## src/rtl/pic_pkg.sv

```systemverilog
// Shared types and register-field constants for the pic_lite interrupt controller.
package pic_pkg;

  typedef enum logic [1:0] {StUninit, StWaitIcw2, StReady} init_st_e;
  typedef enum logic [1:0] {StIdle, StAck1, StAck2} inta_st_e;

  // IR indices always fit in three bits because at most eight lines are supported.
  localparam int unsigned IdxW = 3;

  localparam int unsigned Icw1Bit    = 4;
  localparam int unsigned OcwSelBit  = 3;
  localparam int unsigned Ocw2EoiBit = 5;

  localparam logic [1:0] Ocw3RdIrr = 2'b10;
  localparam logic [1:0] Ocw3RdIsr = 2'b11;

  localparam logic [IdxW-1:0] SpuriousIdx = 3'd7;

endpackage

```

## src/rtl/pic_prio_enc.sv

```systemverilog
// Lowest-index-first priority encoder: index of the highest-priority set bit plus a valid flag.
module pic_prio_enc
  import pic_pkg::*;
#(
  parameter int unsigned NIr = 7
) (
  input  logic [NIr-1:0]  req_i,
  output logic [IdxW-1:0] idx_o,
  output logic            valid_o
);

  always_comb begin
    idx_o   = '0;
    valid_o = 1'b0;
    for (int i = int'(NIr) - 1; i >= 0; i--) begin
      if (req_i[i]) begin
        idx_o   = IdxW'(i);
        valid_o = 1'b1;
      end
    end
  end

endmodule

```

## src/rtl/pic_lite.sv

```systemverilog
// Simplified 8259-style interrupt controller: edge-latched requests, mask, fixed nested priority,
// and a two-pulse INTA vector sequence.
module pic_lite
  import pic_pkg::*;
#(
  parameter int unsigned NIr = 7
) (
  input  logic           clk_i,
  input  logic           rst_ni,
  input  logic           cs_i,
  input  logic           wr_en_i,
  input  logic           rd_en_i,
  input  logic           a0_i,
  input  logic [7:0]     din_i,
  output logic [7:0]     dout_o,
  output logic           dout_oe_o,
  input  logic [NIr-1:0] ir_i,
  output logic           intr_o,
  input  logic           inta_ni
);

  init_st_e        init_q, init_d;
  inta_st_e        inta_st_q, inta_st_d;
  logic [NIr-1:0]  ir_s1_q, ir_s2_q, ir_s3_q;
  logic [NIr-1:0]  irr_q, irr_d, isr_q, isr_d, imr_q, imr_d;
  logic [4:0]      base_q, base_d;
  logic            rd_isr_q, rd_isr_d;
  logic [IdxW-1:0] vec_q, vec_d;
  logic            inta_q, intr_q, intr_d;

  logic            wr, rd_req, icw1, icw2, imr_w, ocw_w, ocw2, ocw3, fall, rise, ack_take;
  logic            ready, pend_valid, isr_valid, nest_ok, vec_drv;
  logic [NIr-1:0]  pend, edges, hp_mask, hs_mask;
  logic [IdxW-1:0] hp, hs;

  assign wr     = cs_i & wr_en_i;
  assign rd_req = cs_i & rd_en_i;
  assign ready  = (init_q == StReady);
  assign icw1   = wr & ~a0_i & din_i[Icw1Bit];
  assign icw2   = wr & a0_i & (init_q == StWaitIcw2);
  assign imr_w  = wr & a0_i & ready;
  assign ocw_w  = wr & ~a0_i & ~din_i[Icw1Bit] & ready;
  assign ocw2   = ocw_w & ~din_i[OcwSelBit];
  assign ocw3   = ocw_w & din_i[OcwSelBit];

  assign fall     = inta_q & ~inta_ni;
  assign rise     = ~inta_q & inta_ni;
  assign ack_take = (inta_st_q == StIdle) & fall & ~icw1;

  assign pend    = irr_q & ~imr_q;
  assign edges   = ir_s2_q & ~ir_s3_q;
  assign hp_mask = NIr'(1) << hp;
  assign hs_mask = NIr'(1) << hs;
  // An empty ISR behaves as index NIr, so any pending request outranks it.
  assign nest_ok = ~isr_valid | (hp < hs);
  assign vec_drv = (inta_st_q == StAck2) & ~inta_ni;

  pic_prio_enc #(.NIr(NIr)) u_pend_enc (
    .req_i   (pend),
    .idx_o   (hp),
    .valid_o (pend_valid)
  );

  pic_prio_enc #(.NIr(NIr)) u_isr_enc (
    .req_i   (isr_q),
    .idx_o   (hs),
    .valid_o (isr_valid)
  );

  always_comb begin
    init_d    = init_q;
    inta_st_d = inta_st_q;
    irr_d     = irr_q;
    isr_d     = isr_q;
    imr_d     = imr_q;
    base_d    = base_q;
    rd_isr_d  = rd_isr_q;
    vec_d     = vec_q;
    if (icw1) begin
      irr_d     = '0;
      isr_d     = '0;
      imr_d     = '0;
      rd_isr_d  = 1'b0;
      init_d    = StWaitIcw2;
      inta_st_d = StIdle;
    end else begin
      if (icw2) begin
        base_d = din_i[7:3];
        init_d = StReady;
      end
      if (imr_w) imr_d = din_i[NIr-1:0];
      if (ocw2 && din_i[Ocw2EoiBit] && isr_valid) isr_d = isr_d & ~hs_mask;
      if (ocw3) begin
        if (din_i[1:0] == Ocw3RdIrr) rd_isr_d = 1'b0;
        else if (din_i[1:0] == Ocw3RdIsr) rd_isr_d = 1'b1;
      end
      unique case (inta_st_q)
        StIdle: begin
          if (fall) begin
            inta_st_d = StAck1;
            vec_d     = pend_valid ? hp : SpuriousIdx;
            if (pend_valid) begin
              isr_d = isr_d | hp_mask;
              irr_d = irr_d & ~hp_mask;
            end
          end
        end
        StAck1:  if (rise) inta_st_d = StAck2;
        StAck2:  if (rise) inta_st_d = StIdle;
        default: inta_st_d = StIdle;
      endcase
    end
    // A new edge wins over any clear of the same bit.
    irr_d  = irr_d | edges;
    intr_d = ready & pend_valid & nest_ok & ~ack_take & ~icw1;
  end

  always_ff @(posedge clk_i or negedge rst_ni) begin
    if (!rst_ni) begin
      init_q    <= StUninit;
      inta_st_q <= StIdle;
      ir_s1_q   <= '0;
      ir_s2_q   <= '0;
      ir_s3_q   <= '0;
      irr_q     <= '0;
      isr_q     <= '0;
      imr_q     <= '0;
      base_q    <= '0;
      rd_isr_q  <= 1'b0;
      vec_q     <= '0;
      inta_q    <= 1'b1;
      intr_q    <= 1'b0;
    end else begin
      init_q    <= init_d;
      inta_st_q <= inta_st_d;
      ir_s1_q   <= ir_i;
      ir_s2_q   <= ir_s1_q;
      ir_s3_q   <= ir_s2_q;
      irr_q     <= irr_d;
      isr_q     <= isr_d;
      imr_q     <= imr_d;
      base_q    <= base_d;
      rd_isr_q  <= rd_isr_d;
      vec_q     <= vec_d;
      inta_q    <= inta_ni;
      intr_q    <= intr_d;
    end
  end

  always_comb begin
    dout_o    = 8'h00;
    dout_oe_o = rd_req | vec_drv;
    if (rd_req) begin
      if (a0_i)          dout_o = 8'(imr_q);
      else if (rd_isr_q) dout_o = 8'(isr_q);
      else               dout_o = 8'(irr_q);
    end else if (vec_drv) begin
      dout_o = {base_q, vec_q};
    end
  end

  assign intr_o = intr_q;

  rd_in_ack2_a: assert property (@(posedge clk_i) disable iff (!rst_ni)
    !((inta_st_q == StAck2) && rd_req));

endmodule

```

## config.mk

```make
export PLATFORM = asap7
export DESIGN_NAME = pic_lite
export DESIGN_NICKNAME = d
export VERILOG_FILES = /design/src/rtl/pic_pkg.sv /design/src/rtl/pic_prio_enc.sv /design/src/rtl/pic_lite.sv
export SDC_FILE = /design/constraint.sdc
export NUM_CORES = 1
export LEC_CHECK = 0
export BUFFER_PORTS_ARGS = -buffer_cell BUFx2_ASAP7_75t_R
export CAP_MARGIN = 20
export CORE_MARGIN = 1.5
export CORE_UTILIZATION = 59
export CORNER = TC
export CTS_CLUSTER_DIAMETER = 15
export DETAILED_ROUTE_END_ITERATION = 16
export PLACE_DENSITY_LB_ADDON = 0.25
export SLEW_MARGIN = 20
export SYNTH_ARGS = -nofsm -noshare
export SYNTH_HDL_FRONTEND = slang
export SYNTH_SLANG_ARGS = --single-unit
```

## constraint.sdc

```tcl
# times in ps, capacitances in fF
create_clock -name clk_i -period 250 [get_ports clk_i]
set_input_delay 12.5 -clock clk_i [delete_from_list [all_inputs] [get_ports clk_i]]
set_output_delay 12.5 -clock clk_i [all_outputs]
set_load 2 [all_outputs]
```

## asap7_excerpts/config.mk

```make
# Excerpt of asap7/config.mk
# The design's config.mk overrides what is set with ?=.
export DONT_USE_CELLS          = *x1p*_ASAP7* *xp*_ASAP7*
export DONT_USE_CELLS          += SDF* ICG*
export IO_PLACER_H             ?= M4
export IO_PLACER_V             ?= M5
export PLACE_DENSITY ?= 0.60
export MIN_ROUTING_LAYER       ?= M2
export MIN_CLK_ROUTING_LAYER   ?= M4
export MAX_ROUTING_LAYER       ?= M7
```

## asap7_excerpts/tech.lef

```lef
# Excerpt of asap7/lef/asap7_tech_1x_201209.lef
LAYER M2
  TYPE ROUTING ;
  DIRECTION HORIZONTAL ;
  WIDTH 0.018 ;
  PITCH 0.045 0.036 ;
END M2
LAYER M3
  TYPE ROUTING ;
  DIRECTION VERTICAL ;
  PITCH 0.036 ;
  WIDTH 0.018 ;
END M3
LAYER M4
  TYPE ROUTING ;
  DIRECTION HORIZONTAL ;
  PITCH 0.048 ;
  WIDTH 0.024 ;
END M4
LAYER M5
  TYPE ROUTING ;
  DIRECTION VERTICAL ;
  PITCH 0.048 ;
  WIDTH 0.024 ;
END M5
LAYER M6
  TYPE ROUTING ;
  DIRECTION HORIZONTAL ;
  PITCH 0.064 ;
  WIDTH 0.032 ;
END M6
LAYER M7
  TYPE ROUTING ;
  DIRECTION VERTICAL ;
  PITCH 0.064 ;
  WIDTH 0.032 ;
  TYPE ROUTING ;
  DIRECTION VERTICAL ;
END M7
# Excerpt of asap7/lef/asap7sc7p5t_28_R_1x_220121a.lef
SITE asap7sc7p5t
  CLASS CORE ;
  SIZE 0.054 BY 0.270 ;
END asap7sc7p5t
```

## asap7_excerpts/setRC.tcl

```tcl
# Excerpt of asap7/setRC.tcl
# Resistance in kohm and capacitance in fF, per um of wire. Final timing uses extracted values instead.
set_layer_rc -layer M2 -resistance 4.62311E-02 -capacitance 1.84542E-01
set_layer_rc -layer M3 -resistance 3.63251E-02 -capacitance 1.53955E-01
set_layer_rc -layer M4 -resistance 2.03083E-02 -capacitance 1.89434E-01
set_layer_rc -layer M5 -resistance 1.93005E-02 -capacitance 1.71593E-01
set_layer_rc -layer M6 -resistance 1.18619E-02 -capacitance 1.76146E-01
set_layer_rc -layer M7 -resistance 1.25311E-02 -capacitance 1.47030E-01
set_wire_rc -signal -resistance 3.23151E-02 -capacitance 1.73323E-01
set_wire_rc -clock -resistance 5.13971E-02 -capacitance 1.44549E-01
```

## asap7_excerpts/cells.lib

```liberty
/* An excerpt, not the whole library; the values are those that the flow read. It holds, for a
   selection of cell families, the type with the most total area after synthesis (run 1). It also
   covers part of the worst setup path after layout (run 1). Delay tables are given for some arcs of
   that path, cut to the rows and columns near its slews and loads. Where several tables fit an
   arc's edges, the slowest sets its delay; tables that set no delay on this path are left out.
   Units and nominal conditions, the same in each file, are given once. Everything else is left out.
   */
/* asap7/lib/NLDM/asap7sc7p5t_AO_RVT_TT_nldm_211120.lib.gz */
library (asap7sc7p5t_AO_RVT_TT_nldm_211120) {
  delay_model : table_lookup;
  capacitive_load_unit (1,ff);
  leakage_power_unit : "1pW";
  time_unit : "1ps";
  voltage_unit : "1V";
  nom_temperature : 25;
  nom_voltage : 0.7;
  operating_conditions (PVT_0P7V_25C) {
    process : 1;
    temperature : 25;
    voltage : 0.7;
  }
  lu_table_template (delay_template_7x7_x1) {
    variable_1 : input_net_transition;
    variable_2 : total_output_net_capacitance;
  }
  cell (AO21x1_ASAP7_75t_R) {
    area : 0.08748;
    leakage_power () {
      value : 121.333;
    }
    pin (Y) {
      direction : output;
      function : "(A1 * A2) + (B)";
      timing () {
        related_pin : "B";
        timing_sense : positive_unate;
        timing_type : combinational;
        when : "(!A1 * A2)";
        cell_fall (delay_template_7x7_x1) {
          index_1 ("10, 20");
          index_2 ("0.72, 1.44");
          values ( \
            "22.0584, 25.1099", \
            "24.6174, 27.6486" \
          );
        }
      }
    }
    pin (A1) {
      direction : input;
      capacitance : 0.556025;
    }
    pin (A2) {
      direction : input;
      capacitance : 0.57002;
    }
    pin (B) {
      direction : input;
      capacitance : 0.570737;
    }
  }
}
/* asap7/lib/NLDM/asap7sc7p5t_INVBUF_RVT_TT_nldm_220122.lib.gz */
library (asap7sc7p5t_INVBUF_RVT_TT_nldm_211120) {
  lu_table_template (delay_template_7x7_x1) {
    variable_1 : input_net_transition;
    variable_2 : total_output_net_capacitance;
  }
  cell (BUFx3_ASAP7_75t_R) {
    area : 0.08748;
    pin (Y) {
      direction : output;
      function : "A";
      timing () {
        related_pin : "A";
        timing_sense : positive_unate;
        timing_type : combinational;
        cell_fall (delay_template_7x7_x1) {
          index_1 ("5, 10, 20, 40");
          index_2 ("1.44, 2.88");
          values ( \
            "16.6395, 18.8667", \
            "18.3329, 20.5664", \
            "22.0225, 24.2364", \
            "28.2286, 30.5576" \
          );
        }
      }
    }
    pin (A) {
      direction : input;
      capacitance : 0.62959;
    }
  }
  cell (INVx1_ASAP7_75t_R) {
    area : 0.04374;
    leakage_power () {
      value : 51.1588;
    }
    pin (Y) {
      direction : output;
      function : "!A";
    }
    pin (A) {
      direction : input;
      capacitance : 0.619928;
    }
  }
}
/* asap7/lib/NLDM/asap7sc7p5t_OA_RVT_TT_nldm_211120.lib.gz */
library (asap7sc7p5t_OA_RVT_TT_nldm_211120) {
  lu_table_template (delay_template_7x7_x1) {
    variable_1 : input_net_transition;
    variable_2 : total_output_net_capacitance;
  }
  cell (OA211x2_ASAP7_75t_R) {
    area : 0.11664;
    pin (Y) {
      direction : output;
      function : "(A1 * B * C) + (A2 * B * C)";
      timing () {
        related_pin : "B";
        timing_sense : positive_unate;
        timing_type : combinational;
        when : "(A1 * A2 * C)";
        cell_fall (delay_template_7x7_x1) {
          index_1 ("5, 10, 20");
          index_2 ("1.44, 2.88");
          values ( \
            "35.09, 39.0991", \
            "36.8354, 40.8781", \
            "40.1358, 44.159" \
          );
        }
      }
    }
    pin (A1) {
      direction : input;
      capacitance : 0.488092;
    }
    pin (A2) {
      direction : input;
      capacitance : 0.516908;
    }
    pin (B) {
      direction : input;
      capacitance : 0.393812;
    }
    pin (C) {
      direction : input;
      capacitance : 0.404454;
    }
  }
}
/* asap7/lib/NLDM/asap7sc7p5t_SEQ_RVT_TT_nldm_220123.lib */
library (asap7sc7p5t_SEQ_RVT_TT_nldm_220123) {
  lu_table_template (delay_template_7x7) {
    variable_1 : input_net_transition;
    variable_2 : total_output_net_capacitance;
  }
  cell (DFFASRHQNx1_ASAP7_75t_R) {
    area : 0.37908;
    leakage_power () {
      value : 288.555;
    }
    pin (QN) {
      direction : output;
      function : "IQN";
      timing () {
        related_pin : "CLK";
        timing_sense : non_unate;
        timing_type : rising_edge;
        cell_rise (delay_template_7x7) {
          index_1 ("10, 20, 40");
          index_2 ("1.44, 2.88");
          values ( \
            "58.1956, 66.7304", \
            "61.5683, 70.0939", \
            "67.1315, 75.668" \
          );
        }
      }
    }
    pin (CLK) {
      direction : input;
      capacitance : 0.462899;
    }
    pin (D) {
      direction : input;
      capacitance : 0.561679;
    }
    pin (RESETN) {
      direction : input;
      capacitance : 0.73979;
    }
    pin (SETN) {
      direction : input;
      capacitance : 1.07945;
    }
    ff (IQN,IQNN) {
      clear : "!SETN";
      clocked_on : "CLK";
      next_state : "!D";
      preset : "!RESETN";
    }
  }
}
/* asap7/lib/NLDM/asap7sc7p5t_SIMPLE_RVT_TT_nldm_211120.lib.gz */
library (asap7sc7p5t_SIMPLE_RVT_TT_nldm_211120) {
  cell (NAND2x1_ASAP7_75t_R) {
    area : 0.08748;
    leakage_power () {
      value : 91.2355;
    }
    pin (Y) {
      direction : output;
      function : "(!A) + (!B)";
    }
    pin (A) {
      direction : input;
      capacitance : 0.990183;
    }
    pin (B) {
      direction : input;
      capacitance : 0.990331;
    }
  }
}
```

=== Word-level counts from Yosys, hierarchy flattened ===
Index checks and enable logic that the tools add are counted.

* Reduce and logical (&&, ||, !) cells: 11
* Shifts and indexed selects: 2
* Magnitude comparators: 1
* Equality and inequality tests: 9
* Bitwise gates (word level): 40
* Muxes and demuxes: 56

{| class="wikitable"
|+ Operators by type and width
! operator !! number
|-
| 7-bit 2-to-1 mux || 14
|-
| 3-bit 2-to-1 mux || 15
|-
| 7-bit AND || 4
|-
| 7-bit NOT || 4
|-
| 1-bit AND || 20
|-
| 1-bit 2-to-1 mux || 18
|-
| 8-bit 2-to-1 mux || 2
|-
| 7-bit bitwise OR || 2
|-
| 1-bit by 3-bit << shifter with 7-bit output (first input constant) || 2
|-
| 2-bit 2-to-1 mux || 6
|-
| 3-bit != test (second input constant) || 3
|-
| 2-bit == test (second input constant) || 4
|-
| 1-bit NOT || 8
|-
| 2-bit one-hot mux with 3 select lines || 1
|-
| 3-bit AND reduction || 2
|-
| 2-bit nonzero test || 3
|-
| 2-bit by 1-bit == test with 1-bit output (second input constant) || 2
|-
| 2-bit AND reduction || 2
|-
| 3-bit < comparator || 1
|-
| 3-bit nonzero test || 1
|-
| 1-bit logical AND || 2
|-
| 2-bit logical NOT || 1
|-
| 1-bit bitwise OR || 2
|}

* Register bits: 57
* Output and inout bits: 10
* Logic and storage cells: 132

=== Logic depth before layout (Yosys ltp) ===
Gate-level depths: netlist (run 1).

* Depth after elaboration: 17
* Mapped depth: 6
* Mapped depth without buffers: 6

=== By module ===
Synthesis (run 1) repeated with hierarchy kept, for this count alone.

* Cell total of the unflattened synthesis: 292
* Area, all modules: 42.267 um^2

{| class="wikitable"
|+ By module, submodules not included
! module !! area each (um^2) !! times used !! cells each
|-
| pic_lite || 39.964 || 1 || 264
|-
| pic_prio_enc || 1.152 || 2 || 14
|}

=== Worst setup path before layout (run 1) ===
No wires, ideal clock.

* Kind: register to register
* Start point: register imr_q[4]
* End point: register irr_q[3]
* Stages on the path, launching flop included: 7
* Buffers on the path: 0
* Slack: 10.4 ps
* Clock period less this slack: 239.6 ps
* Arrival time: 231.0 ps
* Cell sequence: DFFASRHQNx1 -> INVx2 -> OA211x2 -> OA222x2 -> INVx2 -> OR4x1 -> AO32x2

* Cells in the longest elaborated chain, start to end: 15
* Elaborated cells between the ends (all ways): 20

{| class="wikitable"
|+ RTL lines
! what !! RTL line !! source
|-
| start: declaration || pic_lite.sv:25 || <nowiki>logic [NIr-1:0] irr_q, irr_d, isr_q, isr_d, imr_q, imr_d;</nowiki>
|-
| start signal: assignment || pic_lite.sv:141 || <nowiki>imr_q <= imr_d;</nowiki>
|-
| 7-bit NOT (*) || pic_lite.sv:50 || <nowiki>assign pend = irr_q & ~imr_q;</nowiki>
|-
| 7-bit AND (*) || pic_lite.sv:50 ||
|-
| 3-bit 2-to-1 mux (5 in a row) || pic_prio_enc.sv:16 || <nowiki>if (req_i[i]) begin</nowiki>
|-
| 1-bit by 3-bit << shifter with 7-bit output || pic_lite.sv:52 || <nowiki>assign hp_mask = NIr'(1) << hp;</nowiki>
|-
| 7-bit NOT || pic_lite.sv:104 || <nowiki>irr_d = irr_d & ~hp_mask;</nowiki>
|-
| 7-bit AND || pic_lite.sv:104 ||
|-
| 7-bit 2-to-1 mux (*) || pic_lite.sv:102 || <nowiki>if (pend_valid) begin</nowiki>
|-
| 7-bit 2-to-1 mux (*) || pic_lite.sv:99 || <nowiki>if (fall) begin</nowiki>
|-
| 7-bit 2-to-1 mux (*) || pic_lite.sv:97 || <nowiki>unique case (inta_st_q)</nowiki>
|-
| 7-bit 2-to-1 mux (*) || pic_lite.sv:79 || <nowiki>if (icw1) begin</nowiki>
|-
| 7-bit bitwise OR (*) || pic_lite.sv:114 || <nowiki>irr_d = irr_d | edges;</nowiki>
|-
| net irr_d[3] || pic_lite.sv:25 ||
|-
| end signal: assignment || pic_lite.sv:139 || <nowiki>irr_q <= irr_d;</nowiki>
|-
| end: declaration || pic_lite.sv:25 ||
|}

The timed path passes the listed nets; every way through them passes the cells marked *.
A chain may end at the register's enable or synchronous reset.

=== Final worst setup path (run 1) ===
* Start point: register rd_isr_q
* End point: output dout_o[4]

* Cells in the longest elaborated chain, start to end: 3

{| class="wikitable"
|+ RTL lines
! what !! RTL line !! source
|-
| start: declaration || pic_lite.sv:27 || <nowiki>logic rd_isr_q, rd_isr_d;</nowiki>
|-
| start signal: assignment || pic_lite.sv:143 || <nowiki>rd_isr_q <= rd_isr_d;</nowiki>
|-
| 7-bit 2-to-1 mux || pic_lite.sv:155 || <nowiki>else if (rd_isr_q) dout_o = 8'(isr_q);</nowiki>
|-
| 7-bit 2-to-1 mux || pic_lite.sv:154 || <nowiki>if (a0_i) dout_o = 8'(imr_q);</nowiki>
|-
| 8-bit 2-to-1 mux || pic_lite.sv:153 || <nowiki>if (rd_req) begin</nowiki>
|-
| end: declaration || pic_lite.sv:15 || <nowiki>output logic [7:0] dout_o,</nowiki>
|}

Every way passes these cells.

=== The excerpt's cells in the synthesized netlist (run 1) ===
{| class="wikitable"
|+ Cells by type
! cell type !! number !! area of all instances (um^2)
|-
| DFFASRHQNx1 || 57 || 21.608
|-
| INVx1 || 54 || 2.362
|-
| AO21x1 || 23 || 2.012
|-
| NAND2x1 || 20 || 1.750
|-
| OA211x2 || 13 || 1.516
|-
| BUFx3 || 4 || 0.350
|-
| other types (24) || 108 || 11.154
|-
| total || 279 || 40.751
|}

=== Slew, load and delay along the final worst setup path (run 1) ===
Loads are pin plus wire capacitance. Wire resistance can move a delay away from a plain table lookup.

* Kind: register to output
* Clock arrival at the launching flip-flop: 62.9 ps

{| class="wikitable"
|+ Arcs
! cell type !! pins !! edge in and out !! input wire delay (ps) !! input transition (ps) !! fanout !! output load (fF) !! cell delay (ps) !! output arrival (ps)
|-
| DFFASRHQNx1 || CLK->QN || rise->rise || 0.0 || 34.7 || 2 || 2.40 || 71.3 || 134.2
|-
| BUFx6f || A->Y || rise->rise || 0.2 || 35.5 || 8 || 9.28 || 27.8 || 162.2
|-
| NAND2x1 || A->Y || rise->fall || 1.7 || 20.5 || 1 || 0.69 || 10.6 || 174.5
|-
| OA211x2 || B->Y || fall->fall || 0.1 || 13.4 || 1 || 0.75 || 36.0 || 210.6
|-
| AO21x1 || B->Y || fall->fall || 0.1 || 13.3 || 1 || 1.04 || 24.2 || 234.9
|-
| AO32x1 || A3->Y || fall->fall || 0.1 || 12.5 || 1 || 0.88 || 32.7 || 267.7
|-
| BUFx3 || A->Y || fall->fall || 0.1 || 12.8 || 1 || 2.17 || 20.4 || 288.2
|}

* Arrival time: 288.4 ps
* Required time: 237.5 ps
* Slack: -50.9 ps

==> results.txt, run 1 <==
----------------------------------------------------
[Layout]
  Nets ... ~470
  Ant. Diodes ... 0
  P&R area growth vs syn ... 34.3%
  Share of layout cells above drive strength 1 ... between 40% and 50%

[Clock tree]
  Clk buf depth ... 2
  Inserted Clock Buffers ... 9
  Clock Root Buffer ... BUFx2
  Deepest level of the CTS H-tree ... 3
  Latest clock arrival within the worst-skew pair ... ~63 ps
  Num Clock Sinks ... 57
  Clock slew at reported path FFs ... ~35 ps
  Clock tree from TritonCTS ... done

[Floorplanning]
  Die H ... approximately 11 um
  Width of the die ... between 10 and 15 um
  Initial standard-cell utilization of the core ... between 60% and 70%
  Die footprint ... around 130 sq um
  Top-level port count ... 32
  Floorplan Core Area ... around 67 sq um
  Number of rows created at floorplan ... 30

[Run status]
  Violations in the final reports ... setup timing
  Status ... finished, violations left

[Drt]
  Via density per instance ... 6.55
  Antenna-violating nets left ... 0
  Final wirelength ... approximately 950 um
  Detailed Routing Iterations Pass 1 ... 4
  Remaining routing DRC violations ... 0
  Via Count ... between 3000 and 4000
  Count of routing violations after the opening detailed-route iteration ... 133
  Routed wire length per instance ... roughly 1.8 um

[Worst setup path]
  Number of cells on the worst reg-to-reg path ... 7
  Crit path max fanout ... 8
  Category of the most critical setup path ... reg -> out
  Destination of the worst register-to-register timing path ... irr_q[3]
  Data required time at the worst endpoint ... about 240 ps
  First element of the critical path ... rd_isr_q
  Flop-to-flop setup slack ... -15 ps
  Critical path startpoint category ... flop
  Arrival @ worst endpoint ... 288 ps
  Crit Reg-Reg Startpoint ... irr_q[5]
  Element type at the critical path end ... primary output

[Global routing]
  Total global routing overflow ... 0
  Vias in the first global route ... about 3200
  Wire length of the first global-routing pass ... roughly 1500 um
  Global Route Usage Sum ... under 10%
  Pin count of the biggest net entering global routing ... 29

[Flow run]
  MaxCap Viol Count ... 0

[Power]
  Total design power ... between 1 and 1.5 mW
  P_sw ... between 0.3 and 0.4 mW
  Static Leakage ... between 30 and 40 nW
  Power density over cell area ... between 15000 and 20000 nW/um^2
  Net Sw Frac ... 37.2%
  Combinational fraction of design power ... a little over two fifths
  Internal power ... roughly 0.63 mW
  Highest ir drop seen on vdd ... between 4 and 5 mV
  Sequential share of power ... a little under two fifths
  Clock power frac ... a little under a fifth

[Worst hold path]
  Worst-case hold path end point ... imr_q[1]
  Worst min-delay path class ... in -> reg
  Hold Path Cell Cnt ... 4
  Start point of the worst min-delay path ... din_i[1]

[Timing]
  RSZ-0062 raised after global routing ... yes
  Max Slew Vio Count ... 0
  Number of endpoints failing setup at the final stage ... 17
  Worst slew margin ... 60.0%
  Crit path setup slack, layout ... -50.9 ps
  Min Clock Period, post-route ... 301 ps
  Maximum achievable frequency ... 3320 MHz
  Final critical-path share of the clock period ... 120%
  Slew of the pin with the lowest slew margin ... between 100 and 150 ps
  Setup Skew ... about 6.3 ps
  Count of endpoints failing hold in the final timing report ... 0

[Synth]
  Avg Cell Area, Syn ... 0.146 sq um
  Most common cell in the synthesized netlist ... DFFASRHQNx1
  Unique masters post-synth ... 30
  Async SR Flop Fraction ... 100%
  Register bit total from synthesis ... 57
  Synth top area share ... ~53%
  Count of synthesis-stage warnings from yosys ... 1
  Sequential area share after synthesis ... roughly 53%
  List of most frequent post-synthesis cells ... DFFASRHQNx1, INVx1, AO21x1
  Synth area leader ... DFFASRHQNx1
  Count of mapped cells out of synthesis ... 279
  Post-synthesis instance area ... between 40 and 50 sq um
  Top post-synthesis cells by area ... DFFASRHQNx1, INVx1, AO21x1
  Top_reg_cell synth ... DFFASRHQNx1

[Placed design]
  Final weighted congestion of routability-driven global placement ... about 0.55
  Number of buffer cells added on primary ports ... 31
  Place WS ... 4.70 ps
  Half-perimeter wire length after placement ... 635 um

----------------------------------------------------
==> worst max-delay path by stage <==
stage | slack [ps] | end
2_1_floorplan | 10 | irr_q[3]
3_3_place_gp | 9 | irr_q[3]
3_5_place_dp | 5 | irr_q[3]
4_1_cts | -47 | dout_o[5]
5_1_grt | -59 | dout_o[4]
6_report | -51 | dout_o[4]
==> flip-flops by register name, indices dropped and copies added (netlist names) <==
register   flops
init_q         2
vec_q          3
ir_s1_q        7
irr_q          7
ir_s2_q        7
intr_o         1
rd_isr_q       1
inta_q         1
base_q         5
inta_st_q      2
isr_q          7
ir_s3_q        7
imr_q          7
==> routing by layer <==
metal,vias up,global-route usage (%),share of wire (%),wire [um]
M7,-,0,0,0
M6,0,0,0,0
M5,0,2.67,3.3,31
M4,32,1.98,13,119
M3,276,21.2,54,511
M2,1834,20.2,30,283
M1,1243,-,-,-
==> logic make-up (layout without fill, tap and decap cells) <==
| group | count (synthesis) | after routing | share of synthesized area (%) |
|---|---|---|---|
| AO/OA/AOI/OAI | 88 | 88 | 23.4 |
| AND/OR/NAND/NOR | 62 | 62 | 14.2 |
| buffers and inverters | 69 | 191 | 8.62 |
| other | 1 | 57 | 0.107 |
| flip-flops | 57 | 57 | 53.0 |
| adder cells (fa/ha/maj) | 2 | 2 | 0.644 |
==> cell type report <==
cell class | instances | area [sq um]
sequential | 57 | 21.6
multi-input combinational | 152 | 15.6
fill | 300 | 12.2
timing repair buffer | 116 | 9.07
inverter | 59 | 2.67
tie | 57 | 2.49
tap | 60 | 1.75
clock buffer | 11 | 1.06
clock inverter | 5 | 0.437
==> power groups by stage <==
| stage | clock network [mW] | logic [mW] | registers, mW |
|---|---|---|---|
| 2_1_floorplan | 0 | 0.297 | 0.389 |
| 3_3_place_gp | 0 | 0.380 | 0.387 |
| 3_5_place_dp | 0 | 0.384 | 0.389 |
| 4_1_cts | 0.188 | 0.422 | 0.378 |
| 5_1_grt | 0.199 | 0.455 | 0.383 |
| 6_report | 0.189 | 0.436 | 0.379 |
==> repair_timing <==
action / in CTS / in global routing
gates cloned: 1 / 0
endpoints found under the setup margin: 9 / 20
hold buffers: 56 / 2
setup buffers: 5 / 3
endpoints found under the hold margin: 53 / 2
pin swaps: 22 / 24
gates resized for setup: 10 / 3
==> placed cells by master, fill, tap and decap left out, types with 13 or more instances in the layout <==
cell type    synthesis  final
NAND2x1             20     20
DFFASRHQNx1         57     57
OA211x2             13     13
AO32x1              14     14
AO21x1              23     22
TIEHIx1              1     57
OA21x2              15     15
INVx1               54     53
BUFx2                5     91
BUFx3                4     32
==> metrics by stage <==
| stage | cells | TNS (ps) | area [sq um] | hold slack, ps | util [%] |
|---|---|---|---|---|---|
| 2_1_floorplan | 335 | 0 | 43.2 | -14.2 | - |
| 3_3_place_gp | 435 | 0 | 48.1 | 18.0 | 71.8 |
| 3_5_place_dp | 435 | 0 | 48.1 | 18.0 | 71.8 |
| 4_1_cts | 513 | -376 | 54.3 | 0.951 | 81.2 |
| 5_1_grt | 517 | -509 | 54.7 | 0.166 | 81.8 |
| 6_report | 517 | -404 | 54.7 | 4.73 | 81.8 |
==> critical path, stage by stage (launching register included) <==
cell	delay, ps
DFFASRHQNx1	71
BUFx6f	28
NAND2x1	11
OA211x2	36
AO21x1	24
AO32x1	33
BUFx3	20
Note: power is estimated with default switching activity, not from simulation.
==> inputs of run 2 (changes only) <==
- PLACE_DENSITY: default -> 0.86
- PLACE_DENSITY_LB_ADDON: 0.25 -> default
==> results.txt, run 2 (synthesis results as in run 1) <==
----------------------------------------------------
[Run status]
  Status ... finished, violations left
  Violations in the final reports ... setup timing

[Worst hold path]
  Worst min-delay path class ... in -> reg
  Start point of the worst min-delay path ... din_i[6]

[Global routing]
  Vias in the first global route ... around 3100
  Global Route Usage Sum ... ~9.2%
  Pin count of the biggest net entering global routing ... 37
  Total global routing overflow ... 0
  Wire length of the first global-routing pass ... 1470 um

[Drt]
  Via Count ... about 3400
  Via density per instance ... 6.72
  Routed length on M2 ... approximately 290 um
  Detailed-routed wire length on M3 ... around 490 um
  Antenna-violating nets left ... 0
  Final wirelength ... 945 um
  Count of routing violations after the opening detailed-route iteration ... 78
  Remaining routing DRC violations ... 0
  Wire length on M4 ... 136 um
  Routed wire length per instance ... 1.85 um
  Detailed Routing Iterations Pass 1 ... 4

[Timing]
  Final total negative setup slack ... -324 ps
  Maximum achievable frequency ... 3350 MHz
  Worst slew margin ... between 70% and 80%
  Count of endpoints failing hold in the final timing report ... 0
  Setup Skew ... 6.64 ps
  Final critical-path share of the clock period ... 119%
  Min Clock Period, post-route ... 299 ps
  Crit path setup slack, layout ... -48.5 ps
  Max Slew Vio Count ... 0
  RSZ-0062 raised after global routing ... yes
  Slew of the pin with the lowest slew margin ... ~94 ps
  Number of endpoints failing setup at the final stage ... 11

[Worst setup path]
  Element type at the critical path end ... primary output
  Crit-path cells ... BUFx6f, NAND2x1, OA211x2, AO21x1, AO32x1, BUFx3
  Critical path startpoint category ... flop
  Highest cell delay on the worst timing path ... between 60 and 70 ps
  Crit Reg-Reg Startpoint ... imr_q[4]
  Arrival @ worst endpoint ... approximately 290 ps
  Largest delay contributor family on the critical path ... compound AO/OA/AOI/OAI gates
  Path length in cells of the critical path ... 6
  Crit path buffers/inverters ... 2
  Critical path destination ... dout_o[2]
  Destination of the worst register-to-register timing path ... irr_q[3]
  Data required time at the worst endpoint ... roughly 240 ps
  Flop-to-flop setup slack ... -7 ps
  Slowest cell on crit path ... DFFASRHQNx1
  Crit path max fanout ... 15
  First element of the critical path ... rd_isr_q
  Number of cells on the worst reg-to-reg path ... 6
  Category of the most critical setup path ... reg -> out

[Power]
  P_sw ... around 0.38 mW
  Total design power ... 0.986 mW
  Power density over cell area ... between 15000 and 20000 nW/um^2
  Combinational fraction of design power ... 43.8%
  Sequential share of power ... a little under two fifths
  Clock power frac ... between 10% and 20%
  Highest ir drop seen on vdd ... approximately 4.4 mV
  Static Leakage ... between 30 and 40 nW
  Net Sw Frac ... a little under two fifths
  Internal power ... around 0.61 mW

[Floorplanning]
  Floorplan Core Area ... 66.9 sq um
  Initial standard-cell utilization of the core ... between 60 and 70%
  Die H ... approximately 11 um
  Top-level port count ... 32
  Width of the die ... about 11 um
  Die footprint ... approximately 130 sq um
  Number of rows created at floorplan ... 30

[Layout]
  Cell Count, Final, Fillers Out ... 512
  Commonest non-fill, non-tap cell in the layout ... BUFx2
  P&R area growth vs syn ... 33.1%
  Nets ... about 470
  Ant. Diodes ... 0
  Share of layout cells above drive strength 1 ... between 30 and 40%
  Top library cells by usage in the layout, fill and taps aside ... BUFx2, DFFASRHQNx1, TIEHIx1
  Final standard cell area without fillers ... between 50 and 60 sq um

[Flow run]
  MaxCap Viol Count ... 0

[Clock tree]
  Num Clock Sinks ... 57
  Clock slew at reported path FFs ... about 35 ps
  Deepest level of the CTS H-tree ... 3
  Clk buf depth ... 2
  Clock tree from TritonCTS ... done
  Inserted Clock Buffers ... 9
  Latest clock arrival within the worst-skew pair ... 64 ps
  Clock Root Buffer ... BUFx2

[Placed design]
  Number of buffer cells added on primary ports ... 31
  Place WS ... 5.62 ps
  DP Area ... 48.0 sq um
  Cells after DPL ... approximately 430
  Final weighted congestion of routability-driven global placement ... around 0.56
  Half-perimeter wire length after placement ... roughly 620 um

----------------------------------------------------
run 2: power by group through the flow:
stage | clock network [mW] | registers (mW) | logic [mW]
CTS | 0.174 | 0.378 | 0.417
finish | 0.175 | 0.379 | 0.432
floorplan | 0 | 0.389 | 0.297
detailed placement | 0 | 0.389 | 0.383
global placement | 0 | 0.387 | 0.379
global route | 0.183 | 0.383 | 0.449
run 2: cell type report:
type / count / area (sq um)
clock inverter: 6 / 0.496
fill: 295 / 12.7
clock buffer: 10 / 0.860
tap: 60 / 1.75
timing repair buffer: 111 / 8.70
multi-input combinational: 152 / 15.7
sequential: 57 / 21.6
tie: 57 / 2.49
inverter: 59 / 2.67
run 2: per-layer routing:
layer	share of wire, %	GRT usage (%)	vias up
M1	-	-	1233
M2	30	19.2	1872
M3	52	20.1	307
M4	14	2.59	30
M5	3.4	2.84	0
M6	0	0	0
M7	0	0	-
run 2: worst min path at each step:
stage | depth (start not counted) | slack [ps] | end
floorplan | 0 | -14 | inta_q
global placement | 1 | 18 | ir_s1_q[2]
detailed placement | 1 | 18 | ir_s1_q[5]
CTS | 4 | 0.6 | imr_q[3]
global route | 4 | 0.5 | imr_q[6]
finish | 4 | 2 | imr_q[6]
run 2: tightest hold or removal path: cells and delay by family:
kind | cells | cell delay, ps
compound gates | 1 | 23
buf+inv | 3 | 50
run 2: what timing repair did:
item,4_1_cts,5_1_grt
endpoints found under the setup margin,9,15
pin swaps,3,7
hold buffers,55,3
resized for setup,10,3
setup buffers,3,3
hold endpoints to repair,45,3
run 2: metrics by stage:
stage          utilization [%]  hold WS, ps
6_report                  81.1         2.23
5_1_grt                   81.1        0.503
4_1_cts                   80.4        0.555
3_5_place_dp              71.8         18.0
3_3_place_gp              71.8         17.9
2_1_floorplan                -        -14.2
==> inputs of run 3 (changes only) <==
- HOLD_SLACK_MARGIN: default -> 3.0
==> results.txt, run 3 (synthesis results as in run 1) <==
----------------------------------------------------
[Run status]
  Status ... finished, violations left
  Violations in the final reports ... setup timing

[Floorplanning]
  Width of the die ... between 10 and 15 um
  Number of rows created at floorplan ... 30
  Initial standard-cell utilization of the core ... between 60% and 70%
  Die H ... 11.3 um
  Die footprint ... ~130 sq um
  Floorplan Core Area ... between 60 and 70 sq um
  Top-level port count ... 32

[Power]
  Net Sw Frac ... about 38%
  P_sw ... 0.377 mW
  Power density over cell area ... about 18000 nW/um^2
  Total design power ... a little under 1 mW
  Clock power frac ... 17.6%
  Sequential share of power ... a little under two fifths
  Combinational fraction of design power ... between 40 and 50%
  Highest ir drop seen on vdd ... between 4 and 5 mV
  Internal power ... just over 0.6 mW
  Static Leakage ... about 38 nW

[Worst setup path]
  Crit path max fanout ... 8
  Arrival @ worst endpoint ... around 290 ps
  Data required time at the worst endpoint ... 238 ps
  Element type at the critical path end ... primary output
  Category of the most critical setup path ... reg -> out
  Critical path startpoint category ... flop

[Timing]
  Number of endpoints failing setup at the final stage ... 9
  Final critical-path share of the clock period ... 119%
  Max Slew Vio Count ... 0
  Count of endpoints failing hold in the final timing report ... 0
  Worst slew margin ... 70.4%
  Setup Skew ... just over 7 ps
  Slew of the pin with the lowest slew margin ... 94.8 ps
  Min Clock Period, post-route ... roughly 300 ps
  Tightest hold margin ... 5.62 ps
  Final total negative setup slack ... -323 ps
  Maximum achievable frequency ... roughly 3400 MHz
  Crit path setup slack, layout ... -48.3 ps
  RSZ-0062 raised after global routing ... yes

[Placed design]
  Final weighted congestion of routability-driven global placement ... 0.556
  DP Area ... about 48 sq um
  Half-perimeter wire length after placement ... around 620 um
  Cells after DPL ... between 400 and 500
  Number of buffer cells added on primary ports ... 31
  Place WS ... about 5.6 ps

[Layout]
  Nets ... 472
  Top library cells by usage in the layout, fill and taps aside ... BUFx2, DFFASRHQNx1, TIEHIx1
  P&R area growth vs syn ... 33.7%
  Share of layout cells above drive strength 1 ... between 40% and 50%
  Commonest non-fill, non-tap cell in the layout ... BUFx2
  Utilization after layout ... roughly four fifths
  Final standard cell area without fillers ... ~54 sq um
  Cell Count, Final, Fillers Out ... between 500 and 600
  Ant. Diodes ... 0
  Filler Cells Inserted ... between 200 and 300

[Drt]
  Via Count ... 3402
  Final wirelength ... between 900 and 1000 um
  Via density per instance ... 6.61
  Count of routing violations after the opening detailed-route iteration ... 93
  Routed wire length per instance ... 1.83 um
  Antenna-violating nets left ... 0
  Detailed Routing Iterations Pass 1 ... 4
  Remaining routing DRC violations ... 0

[Clock tree]
  Clock slew at reported path FFs ... about 36 ps
  Clock Root Buffer ... BUFx2
  Clk buf depth ... 2
  Latest clock arrival within the worst-skew pair ... ~63 ps
  Clock tree from TritonCTS ... done
  Inserted Clock Buffers ... 9
  Deepest level of the CTS H-tree ... 3
  Num Clock Sinks ... 57

[Flow run]
  MaxCap Viol Count ... 0

[Global routing]
  Pin count of the biggest net entering global routing ... 37
  Total global routing overflow ... 0
  Wire length of the first global-routing pass ... about 1500 um
  Vias in the first global route ... ~3200
  Global Route Usage Sum ... under 10%

[Worst hold path]
  Worst min-delay path class ... in -> reg

----------------------------------------------------
-- run 3: changes by cell type in the layout (fill, tap and decap cells not counted), sizes merged --
cell,previous run,this run
BUF,121,124
-- run 3: cell type report --
| class | count | area [sq um] | share of cell area [%] |
|---|---|---|---|
| Inverter | 59 | 2.67 | 4.90 |
| Timing Repair Buffer | 114 | 8.92 | 16.4 |
| Sequential cell | 57 | 21.6 | 39.7 |
| Clock buffer | 10 | 0.860 | 1.58 |
| Tap cell | 60 | 1.75 | 3.21 |
| Multi-Input combinational cell | 152 | 15.7 | 28.8 |
| Clock inverter | 6 | 0.496 | 0.910 |
| Tie cell | 57 | 2.49 | 4.58 |
-- run 3: path summary, 6_finish.rpt --
kind | startpoint | to | slack (ps) | cells after the start
setup / recovery | rd_isr_q | dout_o[2] | -48 | 6
min in group asynchronous | rst_ni | base_q[3] | 6 | 5
setup reg to reg | irr_q[5] | irr_q[3] | -3 | 6
max in group asynchronous | rst_ni | inta_q | 173 | 5
hold reg to reg | ir_s1_q[3] | ir_s2_q[3] | 44 | 1
hold / removal | inta_ni | inta_q | 6 | 4
-- run 3: per-layer routing --
layer | track usage, % | wire (um)
M2 | 19.6 | 288
M3 | 20.4 | 507
M4 | 2.49 | 121
M5 | 2.57 | 25
M6 | 0 | 0
M7 | 0 | 0
-- run 3: power by group through the flow --
stage	Combinational, mW	Sequential [mW]	Clock [mW]
final	0.440	0.379	0.175
after global routing	0.458	0.383	0.184
after CTS	0.425	0.378	0.174
after detailed placement	0.383	0.389	0
after global placement	0.379	0.387	0
after floorplan	0.297	0.389	0
-- run 3: what timing repair did --
item,in CTS,in global routing
pin swaps,3,16
resized for setup,10,3
setup buffers,3,2
endpoints found under the hold margin,45,1
hold buffers,59,1
gates cloned,0,1
endpoints found under the setup margin,9,15
-- run 3: critical path: stages, from the launching register on --
cell	delay, ps
DFFASRHQNx1	71
BUFx6f	28
NAND2x1	10
OA211x2	35
AO21x1	26
AO32x1	31
BUFx3	20
